## src/rtl/instr_prefetch_queue_if.sv

```systemverilog
// Fetch-side and decode-side handshake bundle of the instruction prefetch queue.
// master = prefetch queue, slave = memory/decode/redirect environment.
interface instr_prefetch_queue_if #(
    parameter int ADDR_W = 32,
    parameter int XLEN   = 32
);
    logic              imem_req;
    logic [ADDR_W-1:0] imem_addr;
    logic              imem_valid;
    logic [XLEN-1:0]   imem_rdata;
    logic              redirect_valid;
    logic [ADDR_W-1:0] redirect_pc;
    logic              instr_valid;
    logic              instr_ready;
    logic [XLEN-1:0]   instr_data;
    logic [ADDR_W-1:0] instr_pc;

    modport master (
        output imem_req, imem_addr, instr_valid, instr_data, instr_pc,
        input  imem_valid, imem_rdata, redirect_valid, redirect_pc, instr_ready
    );

    modport slave (
        input  imem_req, imem_addr, instr_valid, instr_data, instr_pc,
        output imem_valid, imem_rdata, redirect_valid, redirect_pc, instr_ready
    );
endinterface

```

## src/rtl/instr_prefetch_queue.sv

```systemverilog
// Sequential instruction prefetcher: 1-cycle memory, DEPTH-entry FIFO to decode, redirect flush.
// Latency request->instr_valid is 2 cycles; IPQ_BYPASS_EN adds an empty-queue bypass making it 1.
module instr_prefetch_queue #(
    parameter int                ADDR_W   = 32,
    parameter int                XLEN     = 32,
    parameter int                DEPTH    = 4,
    parameter logic [ADDR_W-1:0] RESET_PC = '0
) (
    input  logic                         clk,
    input  logic                         reset,
    instr_prefetch_queue_if.master       bus
);
    localparam int PW = $clog2(DEPTH);
    localparam int CW = PW + 1;

    typedef struct packed {
        logic [XLEN-1:0]   dat;
        logic [ADDR_W-1:0] pc;
    } entry_t;

    entry_t            mem_q [DEPTH];
    logic [ADDR_W-1:0] fetch_pc_q, fetch_pc_d;
    logic [ADDR_W-1:0] out_addr_q, out_addr_d;
    logic              out_q, out_d;
    logic [PW-1:0]     rd_ptr_q, rd_ptr_d;
    logic [PW-1:0]     wr_ptr_q, wr_ptr_d;
    logic [CW-1:0]     count_q, count_d;

    logic              accept, bypass, push, pop, fifo_pop, req;
    logic [CW:0]       occupancy;
    entry_t            head;

    always_comb begin
        accept = bus.imem_valid & out_q & ~bus.redirect_valid;
`ifdef IPQ_BYPASS_EN
        bypass = accept & (count_q == '0);
`else
        bypass = 1'b0;
`endif
        head = mem_q[rd_ptr_q];

        bus.instr_valid = ~bus.redirect_valid & ((count_q != '0) | bypass);
        bus.instr_data  = '0;
        bus.instr_pc    = '0;
        if (bus.instr_valid) begin
            if (count_q != '0) begin
                bus.instr_data = head.dat;
                bus.instr_pc   = head.pc;
            end else begin
                bus.instr_data = bus.imem_rdata;
                bus.instr_pc   = out_addr_q;
            end
        end

        pop      = bus.instr_valid & bus.instr_ready;
        fifo_pop = pop & (count_q != '0);
        // A bypassed word that decode takes immediately never touches storage.
        push     = accept & ~(bypass & pop);

        // Slots committed after this edge: stored + in flight - leaving now.
        occupancy = {1'b0, count_q} + (CW+1)'(out_q) - (CW+1)'(pop);
        req       = ~reset & ~bus.redirect_valid & (occupancy < (CW+1)'(DEPTH));

        bus.imem_req  = req;
        bus.imem_addr = fetch_pc_q;

        fetch_pc_d = fetch_pc_q;
        out_addr_d = out_addr_q;
        out_d      = req;
        rd_ptr_d   = rd_ptr_q;
        wr_ptr_d   = wr_ptr_q;
        count_d    = count_q;

        if (bus.redirect_valid) begin
            fetch_pc_d = {bus.redirect_pc[ADDR_W-1:2], 2'b00};
            out_d      = 1'b0;
            rd_ptr_d   = '0;
            wr_ptr_d   = '0;
            count_d    = '0;
        end else begin
            if (req) begin
                fetch_pc_d = fetch_pc_q + ADDR_W'(4);
                out_addr_d = fetch_pc_q;
            end
            if (push)     wr_ptr_d = wr_ptr_q + PW'(1);
            if (fifo_pop) rd_ptr_d = rd_ptr_q + PW'(1);
            count_d = count_q + CW'(push) - CW'(fifo_pop);
        end
    end

    always_ff @(posedge clk or posedge reset) begin
        if (reset) begin
            fetch_pc_q <= RESET_PC;
            out_addr_q <= RESET_PC;
            out_q      <= 1'b0;
            rd_ptr_q   <= '0;
            wr_ptr_q   <= '0;
            count_q    <= '0;
        end else begin
            fetch_pc_q <= fetch_pc_d;
            out_addr_q <= out_addr_d;
            out_q      <= out_d;
            rd_ptr_q   <= rd_ptr_d;
            wr_ptr_q   <= wr_ptr_d;
            count_q    <= count_d;
        end
    end

    always_ff @(posedge clk) begin
        if (push) mem_q[wr_ptr_q] <= '{dat: bus.imem_rdata, pc: out_addr_q};
    end
endmodule

```

## src/flat_wrapper.sv

```systemverilog
// flat-port wrapper written by rule: the top's interface ports become plain ports
module instr_prefetch_queue_flat 
#(
    parameter int                ADDR_W   = 32,
    parameter int                XLEN     = 32,
    parameter int                DEPTH    = 4,
    parameter logic [ADDR_W-1:0] RESET_PC = '0
)
  (clk, reset, bus_imem_req, bus_imem_addr, bus_instr_valid, bus_instr_data, bus_instr_pc, bus_imem_valid, bus_imem_rdata, bus_redirect_valid, bus_redirect_pc, bus_instr_ready);
  instr_prefetch_queue_if #(.ADDR_W(ADDR_W), .XLEN(XLEN)) bus_i ();
  input  logic clk;
  input  logic reset;
  output wire logic [$bits(bus_i.imem_req)-1:0] bus_imem_req;
  output wire logic [$bits(bus_i.imem_addr)-1:0] bus_imem_addr;
  output wire logic [$bits(bus_i.instr_valid)-1:0] bus_instr_valid;
  output wire logic [$bits(bus_i.instr_data)-1:0] bus_instr_data;
  output wire logic [$bits(bus_i.instr_pc)-1:0] bus_instr_pc;
  input wire logic [$bits(bus_i.imem_valid)-1:0] bus_imem_valid;
  input wire logic [$bits(bus_i.imem_rdata)-1:0] bus_imem_rdata;
  input wire logic [$bits(bus_i.redirect_valid)-1:0] bus_redirect_valid;
  input wire logic [$bits(bus_i.redirect_pc)-1:0] bus_redirect_pc;
  input wire logic [$bits(bus_i.instr_ready)-1:0] bus_instr_ready;
  assign bus_imem_req = bus_i.imem_req;
  assign bus_imem_addr = bus_i.imem_addr;
  assign bus_instr_valid = bus_i.instr_valid;
  assign bus_instr_data = bus_i.instr_data;
  assign bus_instr_pc = bus_i.instr_pc;
  assign bus_i.imem_valid = bus_imem_valid;
  assign bus_i.imem_rdata = bus_imem_rdata;
  assign bus_i.redirect_valid = bus_redirect_valid;
  assign bus_i.redirect_pc = bus_redirect_pc;
  assign bus_i.instr_ready = bus_instr_ready;
  instr_prefetch_queue #(.ADDR_W(ADDR_W), .XLEN(XLEN), .DEPTH(DEPTH), .RESET_PC(RESET_PC)) u_core (.clk(clk), .reset(reset), .bus(bus_i));
endmodule
```

## config.mk

```make
export PLATFORM = ihp-sg13g2
export DESIGN_NAME = instr_prefetch_queue_flat
export DESIGN_NICKNAME = d
export VERILOG_FILES = /design/src/rtl/instr_prefetch_queue_if.sv /design/src/rtl/instr_prefetch_queue.sv /design/src/flat_wrapper.sv
export SDC_FILE = /design/constraint.sdc
export NUM_CORES = 1
export LEC_CHECK = 0
export BUFFER_PORTS_ARGS = -buffer_cell sg13g2_buf_2
export CAP_MARGIN = 20
export CELL_PAD_IN_SITES_DETAIL_PLACEMENT = 1
export CELL_PAD_IN_SITES_GLOBAL_PLACEMENT = 1
export CORE_MARGIN = 24
export CORE_UTILIZATION = 50
export CTS_CLUSTER_DIAMETER = 120
export DETAILED_ROUTE_END_ITERATION = 8
export GPL_TIMING_DRIVEN = 0
export HOLD_SLACK_MARGIN = 0.03
export PLACE_DENSITY_LB_ADDON = 0.1
export SYNTH_ARGS = -nofsm -noshare
export SYNTH_HDL_FRONTEND = slang
export SYNTH_SLANG_ARGS = --single-unit
```

## constraint.sdc

```tcl
create_clock -name clk -period 2.35 [get_ports clk]
set_input_delay 0.1175 -clock clk [delete_from_list [all_inputs] [get_ports clk]]
set_output_delay 0.1175 -clock clk [all_outputs]
set_load 0.02 [all_outputs]
```

; ---- Word-level counts from Yosys, hierarchy flattened
; Memories as Yosys holds them, arrays and structs flattened.
; Cells that the tools add are included.
[totals]
regBits = 72
ram_bits = 256
mem_count = 1
input_bits = 69
wordCells = 43
[classes]
mux = 14
bitwise = 9
reduce_logical = 5
n_addsub = 7
magnitude_cmp = 1
[mem_list]
columns = memory, words, width, rd, rd_clocked_by_memory_dff, write_ports, line
row1 = u_core.mem_q, 4, 64, 1, 0, 1, instr_prefetch_queue.sv:21  ; entry_t mem_q [DEPTH];
[op_table]
columns = cell, n
row1 = 32-bit 2-to-1 mux, 6
row2 = "32-bit by 3-bit adder with 32-bit output, second input constant", 1
row3 = 2-bit 2-to-1 mux, 4
row4 = 1-bit bitwise AND, 7
row5 = 2-bit nonzero test, 3
row6 = "2-bit by 1-bit adder with 2-bit output, second input constant", 2
row7 = 3-bit by 1-bit adder with 4-bit output, 1
row8 = "4-bit by 3-bit less-than comparator with 1-bit output, second input constant", 1
row9 = 4-bit by 1-bit subtractor with 4-bit output, 1
row10 = 3-bit by 1-bit adder with 3-bit output, 1
row11 = 1-bit 2-to-1 mux, 3
row12 = 3-bit 2-to-1 mux, 1
row13 = 3-bit nonzero test, 1
row14 = 3-bit by 1-bit subtractor with 3-bit output, 1
row15 = 1-bit inverter, 2
row16 = 2-bit AND reduction, 1

; ---- Longest topological paths before layout
; Gate-level depths: netlist of the first run.
[logic_depth]
ltp_word = 8
mapped_depth = 8

; ---- Worst setup path after synthesis of the first run
; OpenSTA, ideal clock, no wires.
[synth_timing]
path_type = in2reg
from = input port reset
to = register u_core.out_addr_q[5]
t_required_ps = 2227
n_path_buf = 1
path_stages = 5
arrival_time_ps = 2028
slack_ps = 199
cell_sequence = inv_1 > nand2_1 > nor3_2 > buf_1 > mux2_1
[synth_via]
elab_chain_cells = 4
[synth_lines]
columns = element, line
row1 = start: declaration, flat_wrapper.sv:12  ; input logic reset;
row2 = 1-bit inverter, instr_prefetch_queue.sv:62  ; req = ~reset & ~bus.redirect_valid & (occupancy < (CW+1)'(DEPTH));
row3 = 1-bit bitwise AND (2 in series), instr_prefetch_queue.sv:62
row4 = 2-bit AND reduction (no line), n/a
row5 = end signal: assignment, instr_prefetch_queue.sv:101  ; out_addr_q <= out_addr_d;
row6 = end: declaration, instr_prefetch_queue.sv:23  ; logic [ADDR_W-1:0] out_addr_q, out_addr_d;
; Every way passes these cells.
; A chain may end at the register's enable or synchronous reset.

; ---- Worst setup path after layout of the first run
[layout_timing]
from = register u_core.count_q[1]
to = output port bus_instr_pc[20]
[layout_via]
elab_chain_cells = 3
[layout_lines]
columns = element, line
row1 = start: declaration, instr_prefetch_queue.sv:27  ; logic [CW-1:0] count_q, count_d;
row2 = start signal: assignment, instr_prefetch_queue.sv:105  ; count_q <= count_d;
row3 = 3-bit nonzero test (*), "instr_prefetch_queue.sv:42, instr_prefetch_queue.sv:46"
row4 = 32-bit 2-to-1 mux or 1-bit bitwise AND (tied branches), "instr_prefetch_queue.sv:46, instr_prefetch_queue.sv:42"
row5 = 32-bit 2-to-1 mux (*), instr_prefetch_queue.sv:45  ; if (bus.instr_valid) begin
row6 = end: declaration, flat_wrapper.sv:17  ; output wire logic [$bits(bus_i.instr_pc)-1:0] bus_instr_pc;
; Mark *: on every way between the ends. The rest lies on a longest branch, timed or not.

==> results of run 1 <==
-- per-stage QoR --
step | cells | hold WS (ps) | setup WS, ps | cell area (um2) | utilization [%]
after floorplan | 1282 | 216.9 | 199.5 | 28240 | -
after global placement | 1441 | 283.3 | -698.6 | 29690 | 57.05
final | 1628 | 56.39 | 221.5 | 33290 | 63.97
after global routing | 1628 | 38.08 | 2.948 | 33290 | 63.97
after detailed placement | 1516 | 287.8 | 335.3 | 30230 | 58.10
after CTS | 1628 | 34.10 | 11.84 | 33280 | 63.96
-- power by group through the flow --
stage	combinational [mW]	clock [mW]	sequential, mW
6_report	1.26	4.28	8.40
5_1_grt	1.37	4.51	8.45
4_1_cts	1.26	4.33	8.40
3_5_place_dp	1.18	0	8.46
3_3_place_gp	1.14	0	8.44
2_1_floorplan	0.871	0	8.37
-- layer usage --
metal / global-route usage [%] / vias up
Metal5: 0 / -
Metal4: 0.1450 / 4
Metal3: 14.32 / 126
Metal2: 24.13 / 4510
Metal1: - / 5003
-- registers in the layout, summed over array words and instances (netlist names) --
name	flops
u_core.rd_ptr_q	2
u_core.count_q	3
u_core.bus.imem_addr	30
u_core.out_q	1
u_core.wr_ptr_q	2
u_core.mem_q	248
u_core.out_addr_q	30
-- synth_stat cells --
cell / count / area, um2
sg13g2_nand3b_1: 2 / 25.40
sg13g2_nor4_1: 4 / 43.55
sg13g2_nor3_2: 1 / 16.33
sg13g2_a21oi_1: 7 / 63.50
sg13g2_nand2_1: 37 / 268.5
sg13g2_a21o_1: 4 / 50.80
sg13g2_or2_1: 1 / 9.072
sg13g2_xnor2_1: 10 / 145.2
sg13g2_nand2b_1: 1 / 9.072
sg13g2_or3_1: 2 / 25.40
sg13g2_inv_1: 4 / 21.77
sg13g2_or4_1: 3 / 43.55
sg13g2_nand4_1: 19 / 206.8
sg13g2_mux2_1: 281 / 5098
sg13g2_and3_1: 7 / 88.91
sg13g2_and4_2: 1 / 16.33
sg13g2_dfrbpq_1: 316 / 15480
sg13g2_and4_1: 7 / 101.6
sg13g2_o21ai_1: 31 / 281.2
sg13g2_nor2b_1: 6 / 54.43
sg13g2_tielo: 1 / 7.258
sg13g2_nor3_1: 12 / 108.9
sg13g2_nand3_1: 19 / 172.4
sg13g2_buf_8: 2 / 47.17
sg13g2_buf_1: 77 / 558.8
sg13g2_nor4_2: 1 / 21.77
sg13g2_mux4_1: 62 / 2362
sg13g2_and2_1: 72 / 653.2
sg13g2_buf_2: 11 / 99.79
sg13g2_a22oi_1: 6 / 65.09
sg13g2_nor2_1: 10 / 72.58
sg13g2_xor2_1: 14 / 203.2
sg13g2_tiehi: 1 / 7.258
-- worst max path at each step --
stage	to	from	slack [ps]
after CTS	bus_instr_pc[28]	u_core.rd_ptr_q[0]$_DFFE_PP0P_	10
after global placement	u_core.bus.imem_addr[14]$_DFFE_PP0P_	reset	-700
final	bus_instr_pc[20]	u_core.count_q[1]$_DFF_PP0_	220
after global routing	bus_instr_pc[29]	u_core.count_q[1]$_DFF_PP0_	3
after floorplan	u_core.out_addr_q[5]$_DFFE_PP0P_	reset	200
after detailed placement	bus_instr_pc[13]	u_core.rd_ptr_q[0]$_DFFE_PP0P_	340
-- cell families (layout without fill, tap and decap cells) --
family / after synthesis / after routing / synth area share, %
simple gates: 205 / 205 / 7.332
compound gates: 48 / 48 / 1.743
buf+inv: 94 / 440 / 2.753
other cells: 2 / 252 / 0.05492
flops: 316 / 316 / 58.57
xor+xnor: 24 / 24 / 1.318
mux: 343 / 343 / 28.23
-- final cells by class --
cell class,instances,area (um2),area share [%]
timing repair buffer,296,3008,9.036
clock buffer,49,2027,6.088
tie,252,1829,5.494
multi-input combinational,620,10210,30.66
inverter,4,21.77,0.06540
buffer,90,705.8,2.120
sequential,316,15480,46.50
clock inverter,1,10.89,0.03270
-- cells in the final DEF, fill, tap and decap left out, types with 7 or more instances in the layout --
cell type / synthesis / final
sg13g2_dlygate4sd3_1: 0 / 62
sg13g2_nor3_1: 12 / 12
sg13g2_nor2_1: 10 / 10
sg13g2_a21oi_1: 7 / 7
sg13g2_nand3_1: 19 / 19
sg13g2_and2_1: 72 / 72
sg13g2_xor2_1: 14 / 14
sg13g2_and3_1: 7 / 7
sg13g2_tiehi: 1 / 248
sg13g2_mux4_1: 62 / 62
sg13g2_nand4_1: 19 / 19
sg13g2_mux2_1: 281 / 281
sg13g2_o21ai_1: 31 / 31
sg13g2_buf_1: 77 / 147
sg13g2_buf_8: 2 / 11
sg13g2_and4_1: 7 / 7
sg13g2_buf_2: 11 / 175
sg13g2_xnor2_1: 10 / 10
sg13g2_nand2_1: 37 / 37
sg13g2_dfrbpq_1: 316 / 316
sg13g2_buf_16: 0 / 40
-- critical path, stage by stage (launching register included) --
cell	delay, ps
sg13g2_dfrbpq_1	170
sg13g2_buf_1	90
sg13g2_buf_1	180
sg13g2_or3_1	160
sg13g2_and2_1	100
sg13g2_buf_2	100
sg13g2_buf_1	230
sg13g2_buf_1	190
sg13g2_buf_1	230
sg13g2_and2_1	160
sg13g2_buf_2	110
-- repair_timing --
item,4_1_cts,5_1_grt
endpoints found under the hold margin,157,0
hold buffers,62,0
endpoints found under the setup margin,3,26
gates resized for setup,1,4
==> impl_results.rst, run 1 <==
.. list-table::
   :header-rows: 1

   * - Metric
     - Value
   * - Avg WL per Cell
     - 34.03 um
   * - Number of hold violations in the final report
     - 0
   * - Reg-to-reg setup timing slack
     - roughly 600 ps
   * - Startpoint-to-endpoint class of the critical path
     - reg2out
   * - Filler cell count in the final layout
     - 2853
   * - Clock slew seen by the registers of the worst setup and hold paths
     - around 30 ps
   * - Die Footprint
     - 0.07724 mm2
   * - Total number of placement rows
     - 60
   * - Final setup violating endpoints
     - 0
   * - Maximum number of pins on one net before global-route repair
     - 9
   * - Clock Sink Count
     - around 320
   * - Number of tap cells added at floorplan
     - 0
   * - Run status
     - finished, final reports clean
   * - Worst skew pair latency
     - 310 ps
   * - Hold Crit Class
     - in2reg
   * - FF-to-FF Start
     - u_core.out_q$_DFF_PP0_
   * - DIE HEIGHT
     - between 200 and 300 um
   * - Overflow left after global routing
     - 0
   * - Fraction of power consumed by the clock network
     - 30.7%
   * - Flip-flop and latch count after synthesis
     - 316
   * - Global-route wire length before repair
     - 83720 um
   * - Power spent charging and discharging nets
     - around 2.3 mW
   * - Cts bufs inserted
     - 49
   * - Internal power
     - approximately 12 mW
   * - End of the worst hold path
     - u_core.rd_ptr_q[1]$_DFFE_PP0P_
   * - Maximum clock frequency
     - 0.4698 GHz
   * - Maximum buffer depth of the clock tree
     - 3
   * - Worst Hold Path Cells
     - 3
   * - Peak supply drop
     - roughly 4.4 mV
   * - Vias per std cell
     - approximately 6
   * - First DRT Iteration DRCs
     - 372
   * - Number of global-route vias before repair
     - 10.83k
   * - Signal arrival time at the worst endpoint
     - 2010 ps
   * - Total chip power
     - 13.94 mW
   * - Syn-to-layout area delta
     - 25.96%
   * - Areal power density over the cells
     - 418.8 mW/mm2
   * - Placer's final routability congestion estimate
     - approximately 0.52
   * - WL Metal3
     - 23400 um
   * - Detailed Routing Iterations Pass 1
     - 4
   * - Routed WL
     - ~55000 um
   * - Uppermost layer routed
     - Metal5
   * - Number of warnings reported in the yosys synthesis log
     - 1
   * - Standard cell core area
     - 0.05204 mm2
   * - Post-layout nets
     - between 1.5k and 2k
   * - Post-route DRC violation count
     - 0
   * - Cells after synthesis
     - 1032
   * - Antenna violations before repair
     - 0
   * - Final ANT Viol Nets
     - 0
   * - Share of cells above drive strength 1
     - 14.13%
   * - CTS tree
     - done
   * - HPWL Detailed
     - 41070 um
   * - Starting Density
     - 50.79%
   * - Fraction of power spent switching nets
     - 16.50%
   * - Metal4 WL
     - roughly 700 um
   * - Count of cell types in the netlist
     - 33
   * - Netlist area before placement
     - 0.02643 mm2
   * - Required time of the worst setup path
     - 2230 ps
   * - Number of slew-limit violations in the final report
     - 0
   * - Measured slew at the worst slew-check pin
     - 454.0 ps
   * - Max_cap viols
     - 0
   * - Number of max-fanout violations in the final report
     - 0
   * - R2r worst-path depth
     - 8
   * - Root buffer selected by CTS
     - sg13g2_buf_8
   * - Share of the clock period used by the worst path after layout
     - 90.57%
   * - Antenna Diode Count
     - 0
   * - Shortest clock period the worst path allows after layout
     - 2129 ps
   * - Routed via count
     - 9643
   * - Input/output buffers
     - 159
   * - Chip Width
     - 277.9 um
   * - Worst setup skew after layout
     - 10.76 ps
   * - Number of levels the H-tree was split into
     - 3
   * - Combinational cell fraction of total power
     - 9.0%
   * - Post-Syn Area per Cell
     - 25.61 um2
   * - Min-Delay Startpoint
     - bus_instr_ready
   * - Sum of routed wire segments on Metal2
     - 31280 um
   * - Worst-case headroom to the max-slew limit
     - roughly four fifths
   * - Sequential fraction of the synthesis area
     - 58.57%
   * - Setup crit start kind
     - flip-flop
   * - Highest net fanout along the worst path
     - 8
   * - Setup repair after global routing missed its margin
     - no
   * - Setup TNS
     - 0 ps
   * - Number of buffers added for setup after CTS
     - 0
   * - CP Capture Type
     - output port
   * - GRT Resource Usage Total
     - about a tenth
   * - Leakage power
     - approximately 1300 nW
   * - Ports
     - ~170
   * - Endpoint of the worst register-to-register path
     - u_core.mem_q[2][16]$_DFFE_PP_
   * - Proportion of power drawn by flip-flops and latches
     - 60.3%
No activity file was read; power rests on OpenSTA's default activity.
==> inputs of run 2 (changes only) <==
--- a/config.mk
+++ b/config.mk
@@ -15,6 +15,7 @@
 export DETAILED_ROUTE_END_ITERATION = 8
 export GPL_TIMING_DRIVEN = 0
 export HOLD_SLACK_MARGIN = 0.03
+export MAX_ROUTING_LAYER = Metal4
 export PLACE_DENSITY_LB_ADDON = 0.1
 export SYNTH_ARGS = -nofsm -noshare
 export SYNTH_HDL_FRONTEND = slang
==> run 2 against run 1 <==
Effect of this change: non-clock buffer count unchanged; critical path depth decreased by 2; routed wire length about the same; final cell count unchanged; register-to-register slack about the same; sequential share of layout area unchanged; first-iteration DRC count increased by 8.6%; via count decreased by 0.27%; setup slack got worse by 13 ps; power about the same; critical path type unchanged; critical endpoint is now bus_instr_pc[13].
==> impl_results.rst, run 2 (same netlist as run 1, synthesis figures left out) <==
.. list-table::
   :header-rows: 1

   * - Metric
     - Value
   * - Most common library cell in the layout ignoring fill and taps
     - sg13g2_dfrbpq_1 (unchanged)
   * - Share of cells above drive strength 1
     - 14.13% (unchanged)
   * - Highest net fanout along the worst path
     - 8 (unchanged)
   * - Critical Path, Cell by Cell
     - buf_1, buf_2, buf_1, buf_1, buf_2, mux4_1, and2_1, buf_2 (was buf_1, buf_1, or3_1, and2_1, buf_2, buf_1, buf_1, buf_1, and2_1, buf_2)
   * - Setup repair after global routing missed its margin
     - no (unchanged)
   * - Final Core Density
     - 63.97% (unchanged)
   * - Setup crit start kind
     - flip-flop (unchanged)
   * - Reg-to-reg setup timing slack
     - 600 ps (about the same)
   * - Max reg flops
     - 248 (unchanged)
   * - Signal arrival time at the worst endpoint
     - 2020 ps (was 2010 ps)
   * - Overflow left after global routing
     - 0 (unchanged)
   * - Peak supply drop
     - 4.429 mV (was 4.400 mV)
   * - Stages on the worst setup path
     - 8 (was 10)
   * - Root buffer selected by CTS
     - sg13g2_buf_8 (unchanged)
   * - Startpoint-to-endpoint class of the critical path
     - reg2out (unchanged)
   * - GRT Resource Usage Total
     - 12.98% (was 9.391%)
   * - Number of max-fanout violations in the final report
     - 0 (unchanged)
   * - Cts bufs inserted
     - 49 (unchanged)
   * - Detailed Routing Iterations Pass 1
     - 5 (was 4)
   * - Register with the highest flop count
     - u_core.mem_q (unchanged)
   * - Post-layout nets
     - 1698 (unchanged)
   * - Number of slew-limit violations in the final report
     - 0 (unchanged)
   * - Vias per std cell
     - 5.907 (was 5.923)
   * - Placer's final routability congestion estimate
     - 0.6488 (was 0.5226)
   * - Final Instance Count excl. Fillers
     - 1628 (unchanged)
   * - Minimum setup slack after placement
     - 335.3 ps (unchanged)
   * - End of the worst hold path
     - u_core.rd_ptr_q[1]$_DFFE_PP0P_ (unchanged)
   * - FF-to-FF Start
     - u_core.out_q$_DFF_PP0_ (unchanged)
   * - GR Util Metal3
     - 14.36% (was 14.32%)
   * - Most utilized layer in the global route result
     - Metal2 (unchanged)
   * - Number of global-route vias before repair
     - 10.91k (was 10.83k)
   * - Routed WL
     - 55450 um (was 55410 um)
   * - Highest cell delay on the worst timing path
     - 320 ps (was 230 ps)
   * - Worst-case headroom to the max-slew limit
     - 82.09% (was 81.89%)
   * - Number of tap cells added at floorplan
     - 0 (unchanged)
   * - Antenna Diode Count
     - 0 (unchanged)
   * - Areal power density over the cells
     - 418.6 mW/mm2 (was 418.8 mW/mm2)
   * - Number of levels the H-tree was split into
     - 3 (unchanged)
   * - Measured slew at the worst slew-check pin
     - 449.1 ps (was 454.0 ps)
   * - HPWL Detailed
     - 41070 um (unchanged)
   * - Run status
     - finished, final reports clean (unchanged)
   * - Antenna violations before repair
     - 0 (unchanged)
   * - CTS tree
     - done (unchanged)
   * - Global-route wire length before repair
     - 84020 um (was 83720 um)
   * - Input/output buffers
     - 159 (unchanged)
   * - Worst setup path startpoint
     - u_core.rd_ptr_q[0]$_DFFE_PP0P_ (was u_core.count_q[1]$_DFF_PP0_)
   * - Commonest cells after routing, fill and taps aside
     - sg13g2_dfrbpq_1, sg13g2_mux2_1, sg13g2_tiehi (unchanged)
   * - Setup TNS
     - 0 ps (unchanged)
   * - CP Capture Type
     - output port (unchanged)
   * - Clock Sink Count
     - 316 (unchanged)
   * - Worst setup skew after layout
     - 8.551 ps (was 10.76 ps)
   * - Min-Delay Startpoint
     - bus_instr_ready (unchanged)
   * - Top delay family on crit path
     - buffers and inverters (unchanged)
   * - Number of buffer and inverter stages on the critical path
     - 6 (was 7)
   * - Maximum buffer depth of the clock tree
     - 3 (unchanged)
   * - Endpoint of the worst register-to-register path
     - u_core.mem_q[2][16]$_DFFE_PP_ (unchanged)
   * - Chip Width
     - 277.9 um (unchanged)
   * - Final ANT Viol Nets
     - 0 (unchanged)
   * - Syn-to-layout area delta
     - 25.96% (unchanged)
   * - Hold Crit Class
     - in2reg (unchanged)
   * - First DRT Iteration DRCs
     - 404 (was 372)
   * - Metal2 GRT Util
     - 24.07% (was 24.13%)
   * - Register area
     - 0.01548 mm2 (unchanged)
   * - Area of combinational cells with multiple inputs
     - 0.01021 mm2 (unchanged)
   * - Avg WL per Cell
     - 34.06 um (was 34.03 um)
   * - Die Footprint
     - 0.07724 mm2 (unchanged)
   * - Shortest clock period the worst path allows after layout
     - 2142 ps (was 2129 ps)
   * - Filler cell count in the final layout
     - 2853 (unchanged)
   * - Max_cap viols
     - 0 (unchanged)
   * - Ports
     - 167 (unchanged)
   * - Clock slew seen by the registers of the worst setup and hold paths
     - 20 ps (was 30 ps)
   * - Global routing Metal4 resource utilization
     - 0.1450% (unchanged)
   * - Slowest cell on the critical path
     - sg13g2_mux4_1 (was sg13g2_buf_1)
   * - Total chip power
     - 13.94 mW (about the same)
   * - Setup slack of the critical path after layout
     - 208.3 ps (was 221.5 ps)
   * - R2r worst-path depth
     - 8 (unchanged)
   * - Post-route DRC violation count
     - 0 (unchanged)
   * - Standard cell core area
     - 0.05204 mm2 (unchanged)
   * - Number of hold violations in the final report
     - 0 (unchanged)
   * - Final setup violating endpoints
     - 0 (unchanged)
   * - Routed via count
     - 9617 (was 9643)
   * - Worst Hold Path Cells
     - 3 (unchanged)
   * - DIE HEIGHT
     - 277.9 um (unchanged)
   * - Total number of placement rows
     - 60 (unchanged)
   * - Required time of the worst setup path
     - 2230 ps (about the same)
   * - Cell count after placement
     - 1516 (unchanged)
   * - Leakage power
     - 1276 nW (unchanged)
   * - Share of the clock period used by the worst path after layout
     - 91.14% (was 90.57%)
   * - Worst skew pair latency
     - 310 ps (about the same)
   * - Maximum number of pins on one net before global-route repair
     - 9 (unchanged)
   * - Starting Density
     - 50.79% (unchanged)
   * - Maximum clock frequency
     - 0.4669 GHz (was 0.4698 GHz)
   * - Number of buffers added for setup after CTS
     - 0 (unchanged)
run 2: cell counts in the layout (fill, tap and decap cells not counted):
No cell type changed its count.
run 2: metal layers:
layer | vias up | routed length [um]
Metal1 | 5001 | -
Metal2 | 4485 | 31060
Metal3 | 131 | 23400
Metal4 | 0 | 986
Metal5 | - | 0
run 2: power breakdown:
group	internal, mW	switching (mW)
registers	8.11	0.293
logic	0.780	0.480
clock network	2.75	1.52
run 2: how the worst max path moves through the flow:
stage | slack (ps) | end
2_1_floorplan | 200 | u_core.out_addr_q[5]$_DFFE_PP0P_
3_3_place_gp | -700 | u_core.bus.imem_addr[14]$_DFFE_PP0P_
3_5_place_dp | 340 | bus_instr_pc[13]
4_1_cts | 10 | bus_instr_pc[28]
5_1_grt | 9 | bus_instr_pc[29]
6_report | 210 | bus_instr_pc[13]
run 2: area by class of cell:
| type | count | area share [%] |
|---|---|---|
| buffer | 90 | 2.120 |
| clock buffer | 49 | 6.088 |
| clock inverter | 1 | 0.03270 |
| inverter | 4 | 0.06540 |
| multi-input combinational | 620 | 30.66 |
| sequential | 316 | 46.50 |
| tie | 252 | 5.494 |
| timing repair buffer | 296 | 9.036 |
run 2: repair_timing:
action	4_1_cts	5_1_grt
resized for setup	1	4
gates cloned	0	0
hold buffers	62	0
setup endpoints to repair	3	26
endpoints found under the hold margin	157	0
run 2: worst min-delay path, cell delays in order:
cell and delay, ps:
sg13g2_buf_1 90, sg13g2_nand3_1 60, sg13g2_o21ai_1 50
run 2: metrics by stage:
| stage | instance area [um2] | hold WS, ps |
|---|---|---|
| 2_1_floorplan | 28240 | 216.9 |
| 3_3_place_gp | 29690 | 283.3 |
| 3_5_place_dp | 30230 | 287.8 |
| 4_1_cts | 33280 | 34.10 |
| 5_1_grt | 33290 | 38.41 |
| 6_report | 33290 | 51.38 |
==> inputs of run 3 (changes only) <==
--- a/config.mk
+++ b/config.mk
@@ -5,7 +5,7 @@
 export SDC_FILE = /design/constraint.sdc
 export NUM_CORES = 1
 export LEC_CHECK = 0
-export BUFFER_PORTS_ARGS = -buffer_cell sg13g2_buf_2
+export BUFFER_PORTS_ARGS = -buffer_cell sg13g2_buf_1
 export CAP_MARGIN = 20
 export CELL_PAD_IN_SITES_DETAIL_PLACEMENT = 1
 export CELL_PAD_IN_SITES_GLOBAL_PLACEMENT = 1
==> run 3 against run 2 <==
Effect of this change: combinational power fell by 3%; final cell count is 0.18% lower; core utilization is 0.65 points lower; design area fell by 1.0%; fmax rose by 0.17%; critical path depth did not move; critical endpoint is now bus_instr_pc[15]; worst hold slack is essentially flat; power shrank 0.17%.
==> impl_results.rst, run 3 (same netlist as run 1, synthesis figures left out) <==
.. list-table::
   :header-rows: 1

   * - Metric
     - Value
   * - Measured slew at the worst slew-check pin
     - 527.7 ps (was 449.1 ps)
   * - First DRT Iteration DRCs
     - 354 (was 404)
   * - Signal arrival time at the worst endpoint
     - 2020 ps (about the same)
   * - Critical Path, Cell by Cell
     - buf_1, buf_2, buf_1, buf_1, buf_2, mux4_1, and2_1, buf_1 (was buf_1, buf_2, buf_1, buf_1, buf_2, mux4_1, and2_1, buf_2)
   * - Ports
     - 167 (unchanged)
   * - Number of slew-limit violations in the final report
     - 0 (unchanged)
   * - Starting Density
     - 50.79% (unchanged)
   * - Cts bufs inserted
     - 49 (unchanged)
   * - Leakage power
     - 1274 nW (was 1276 nW)
   * - Number of hold violations in the final report
     - 0 (unchanged)
   * - Startpoint-to-endpoint class of the critical path
     - reg2out (unchanged)
   * - Number of max-fanout violations in the final report
     - 0 (unchanged)
   * - Shortest clock period the worst path allows after layout
     - 2138 ps (was 2142 ps)
   * - Clock slew seen by the registers of the worst setup and hold paths
     - 30 ps (was 20 ps)
   * - Number of buffers added for setup after CTS
     - 0 (unchanged)
   * - Maximum clock frequency
     - 0.4677 GHz (was 0.4669 GHz)
   * - Post-layout nets
     - 1695 (was 1698)
   * - Cell area after layout
     - 0.03295 mm2 (was 0.03329 mm2)
   * - Standard cell core area
     - 0.05204 mm2 (unchanged)
   * - Root buffer selected by CTS
     - sg13g2_buf_8 (unchanged)
   * - HPWL Detailed
     - 41410 um (was 41070 um)
   * - CTS tree
     - done (unchanged)
   * - Worst-case headroom to the max-slew limit
     - 78.95% (was 82.09%)
   * - Top delay family on crit path
     - buffers and inverters (unchanged)
   * - Input/output buffers
     - 159 (unchanged)
   * - Combinational cell fraction of total power
     - 8.8% (was 9.0%)
   * - Share of the clock period used by the worst path after layout
     - 90.98% (was 91.14%)
   * - Proportion of power drawn by flip-flops and latches
     - 60.4% (was 60.3%)
   * - Maximum number of pins on one net before global-route repair
     - 9 (unchanged)
   * - Chip Width
     - 277.9 um (unchanged)
   * - Power spent charging and discharging nets
     - 2.302 mW (was 2.295 mW)
   * - Number of levels the H-tree was split into
     - 3 (unchanged)
   * - Placed cell areas
     - 0.02994 mm2 (was 0.03023 mm2)
   * - Global-route wire length before repair
     - 84540 um (was 84020 um)
   * - Maximum buffer depth of the clock tree
     - 3 (unchanged)
   * - Die Footprint
     - 0.07724 mm2 (unchanged)
   * - Internal power
     - 11.61 mW (was 11.64 mW)
   * - DIE HEIGHT
     - 277.9 um (unchanged)
   * - Fraction of power consumed by the clock network
     - 30.8% (was 30.7%)
   * - Vias per std cell
     - 5.923 (was 5.907)
   * - Worst hold margin
     - 51.24 ps (was 51.38 ps)
   * - Number of tap cells added at floorplan
     - 0 (unchanged)
   * - Final ANT Viol Nets
     - 0 (unchanged)
   * - GRT Resource Usage Total
     - 13.09% (was 12.98%)
   * - CP Capture Type
     - output port (unchanged)
   * - Clock Sink Count
     - 316 (unchanged)
   * - Total number of placement rows
     - 60 (unchanged)
   * - Commonest cells after routing, fill and taps aside
     - sg13g2_dfrbpq_1, sg13g2_buf_1, sg13g2_mux2_1 (was sg13g2_dfrbpq_1, sg13g2_mux2_1, sg13g2_tiehi)
   * - Routed via count
     - 9625 (was 9617)
   * - Setup crit start kind
     - flip-flop (unchanged)
   * - Number of buffer and inverter stages on the critical path
     - 6 (unchanged)
   * - Antenna violations before repair
     - 0 (unchanged)
   * - Slowest cell on the critical path
     - sg13g2_buf_1 (was sg13g2_mux4_1)
   * - Worst skew pair latency
     - 310 ps (about the same)
   * - Highest net fanout along the worst path
     - 8 (unchanged)
   * - Register with the highest flop count
     - u_core.mem_q (unchanged)
   * - Run status
     - finished, final reports clean (unchanged)
   * - Overflow left after global routing
     - 0 (unchanged)
   * - Post-route DRC violation count
     - 0 (unchanged)
   * - Syn-to-layout area delta
     - 24.69% (was 25.96%)
   * - Number of global-route vias before repair
     - 10.89k (was 10.91k)
   * - Cell seen most often among critical-path stages
     - sg13g2_buf_1
   * - Required time of the worst setup path
     - 2230 ps (about the same)
   * - Most common library cell in the layout ignoring fill and taps
     - sg13g2_dfrbpq_1 (unchanged)
   * - Avg WL per Cell
     - 34.23 um (was 34.06 um)
   * - Max reg flops
     - 248 (unchanged)
   * - Antenna Diode Count
     - 0 (unchanged)
   * - Detailed Routing Iterations Pass 1
     - 4 (was 5)
   * - Setup repair after global routing missed its margin
     - no (unchanged)
   * - Areal power density over the cells
     - 422.1 mW/mm2 (was 418.6 mW/mm2)
   * - Peak supply drop
     - 5.350 mV (was 4.429 mV)
   * - Hold Crit Class
     - in2reg (unchanged)
   * - Share of cells above drive strength 1
     - 4.431% (was 14.13%)
   * - Placer's final routability congestion estimate
     - 0.6559 (was 0.6488)
   * - Routed WL
     - 55620 um (was 55450 um)
   * - Final setup violating endpoints
     - 0 (unchanged)
   * - Fraction of power spent switching nets
     - 16.55% (was 16.47%)
   * - Highest cell delay on the worst timing path
     - 310 ps (was 320 ps)
   * - Max_cap viols
     - 0 (unchanged)
   * - Worst setup skew after layout
     - 10.89 ps (was 8.551 ps)
run 3: stage by stage:
stage	cells	utilization (%)	power, mW	worst slack (ps)	TNS (ps)
floorplan	1282	-	9.245	199.5	0
global placement	1441	56.50	9.548	-734.3	-25510
detailed placement	1516	57.54	9.613	308.0	0
CTS	1624	63.28	13.96	3.854	0
global route	1625	63.33	14.31	52.25	0
finish	1625	63.33	13.91	211.9	0
run 3: power by group through the flow:
stage	Sequential (mW)	Combinational, mW	Clock, mW
floorplan	8.37	0.871	0
global placement	8.44	1.10	0
detailed placement	8.46	1.15	0
CTS	8.40	1.23	4.33
global route	8.46	1.33	4.52
finish	8.40	1.22	4.29
run 3: tightest hold or removal path, cell delays in order:
cell and delay, ps:
sg13g2_buf_1 60, sg13g2_a22oi_1 70, sg13g2_nand3_1 40
run 3: path summary, 6_finish.rpt:
check / startpoint / endpoint / slack (ps) / depth (start not counted)
setup / recovery: u_core.rd_ptr_q[0]$_DFFE_PP0P_ / bus_instr_pc[15] / 210 / 8
hold reg to reg: u_core.mem_q[3][57]$_DFFE_PP_ / u_core.mem_q[3][57]$_DFFE_PP_ / 320 / 1
max in group asynchronous: reset / u_core.out_addr_q[24]$_DFFE_PP0P_ / 1270 / 6
setup reg to reg: u_core.bus.imem_addr[3]$_DFFE_PP0P_ / u_core.bus.imem_addr[17]$_DFFE_PP0P_ / 610 / 5
hold / removal: bus_redirect_pc[28] / u_core.bus.imem_addr[28]$_DFFE_PP0P_ / 50 / 3
min in group asynchronous: reset / u_core.out_addr_q[29]$_DFFE_PP0P_ / 240 / 3
run 3: per-layer routing:
metal | up-vias | GRT usage [%] | wire length (um)
Metal3 | 141 | 14.54 | 23600
Metal4 | 0 | 0.1060 | 1133
Metal2 | 4492 | 24.24 | 30890
Metal5 | - | - | 0
Metal1 | 4992 | - | -
run 3: final cells by class:
type                       instances  area, um2
buffer                            90      705.8
clock buffer                      49       2027
clock inverter                     1      10.89
fill                            2892      19080
inverter                           4      21.77
multi-input combinational        620      10210
sequential                       316      15480
tie                              252       1829
timing repair buffer             293       2673
run 3: what timing repair did:
action / CTS / global route
gates resized for setup: 1 / 5
endpoints found under the setup margin: 8 / 30
endpoints found under the hold margin: 104 / 3
gates cloned: 0 / 0
hold buffers: 58 / 1
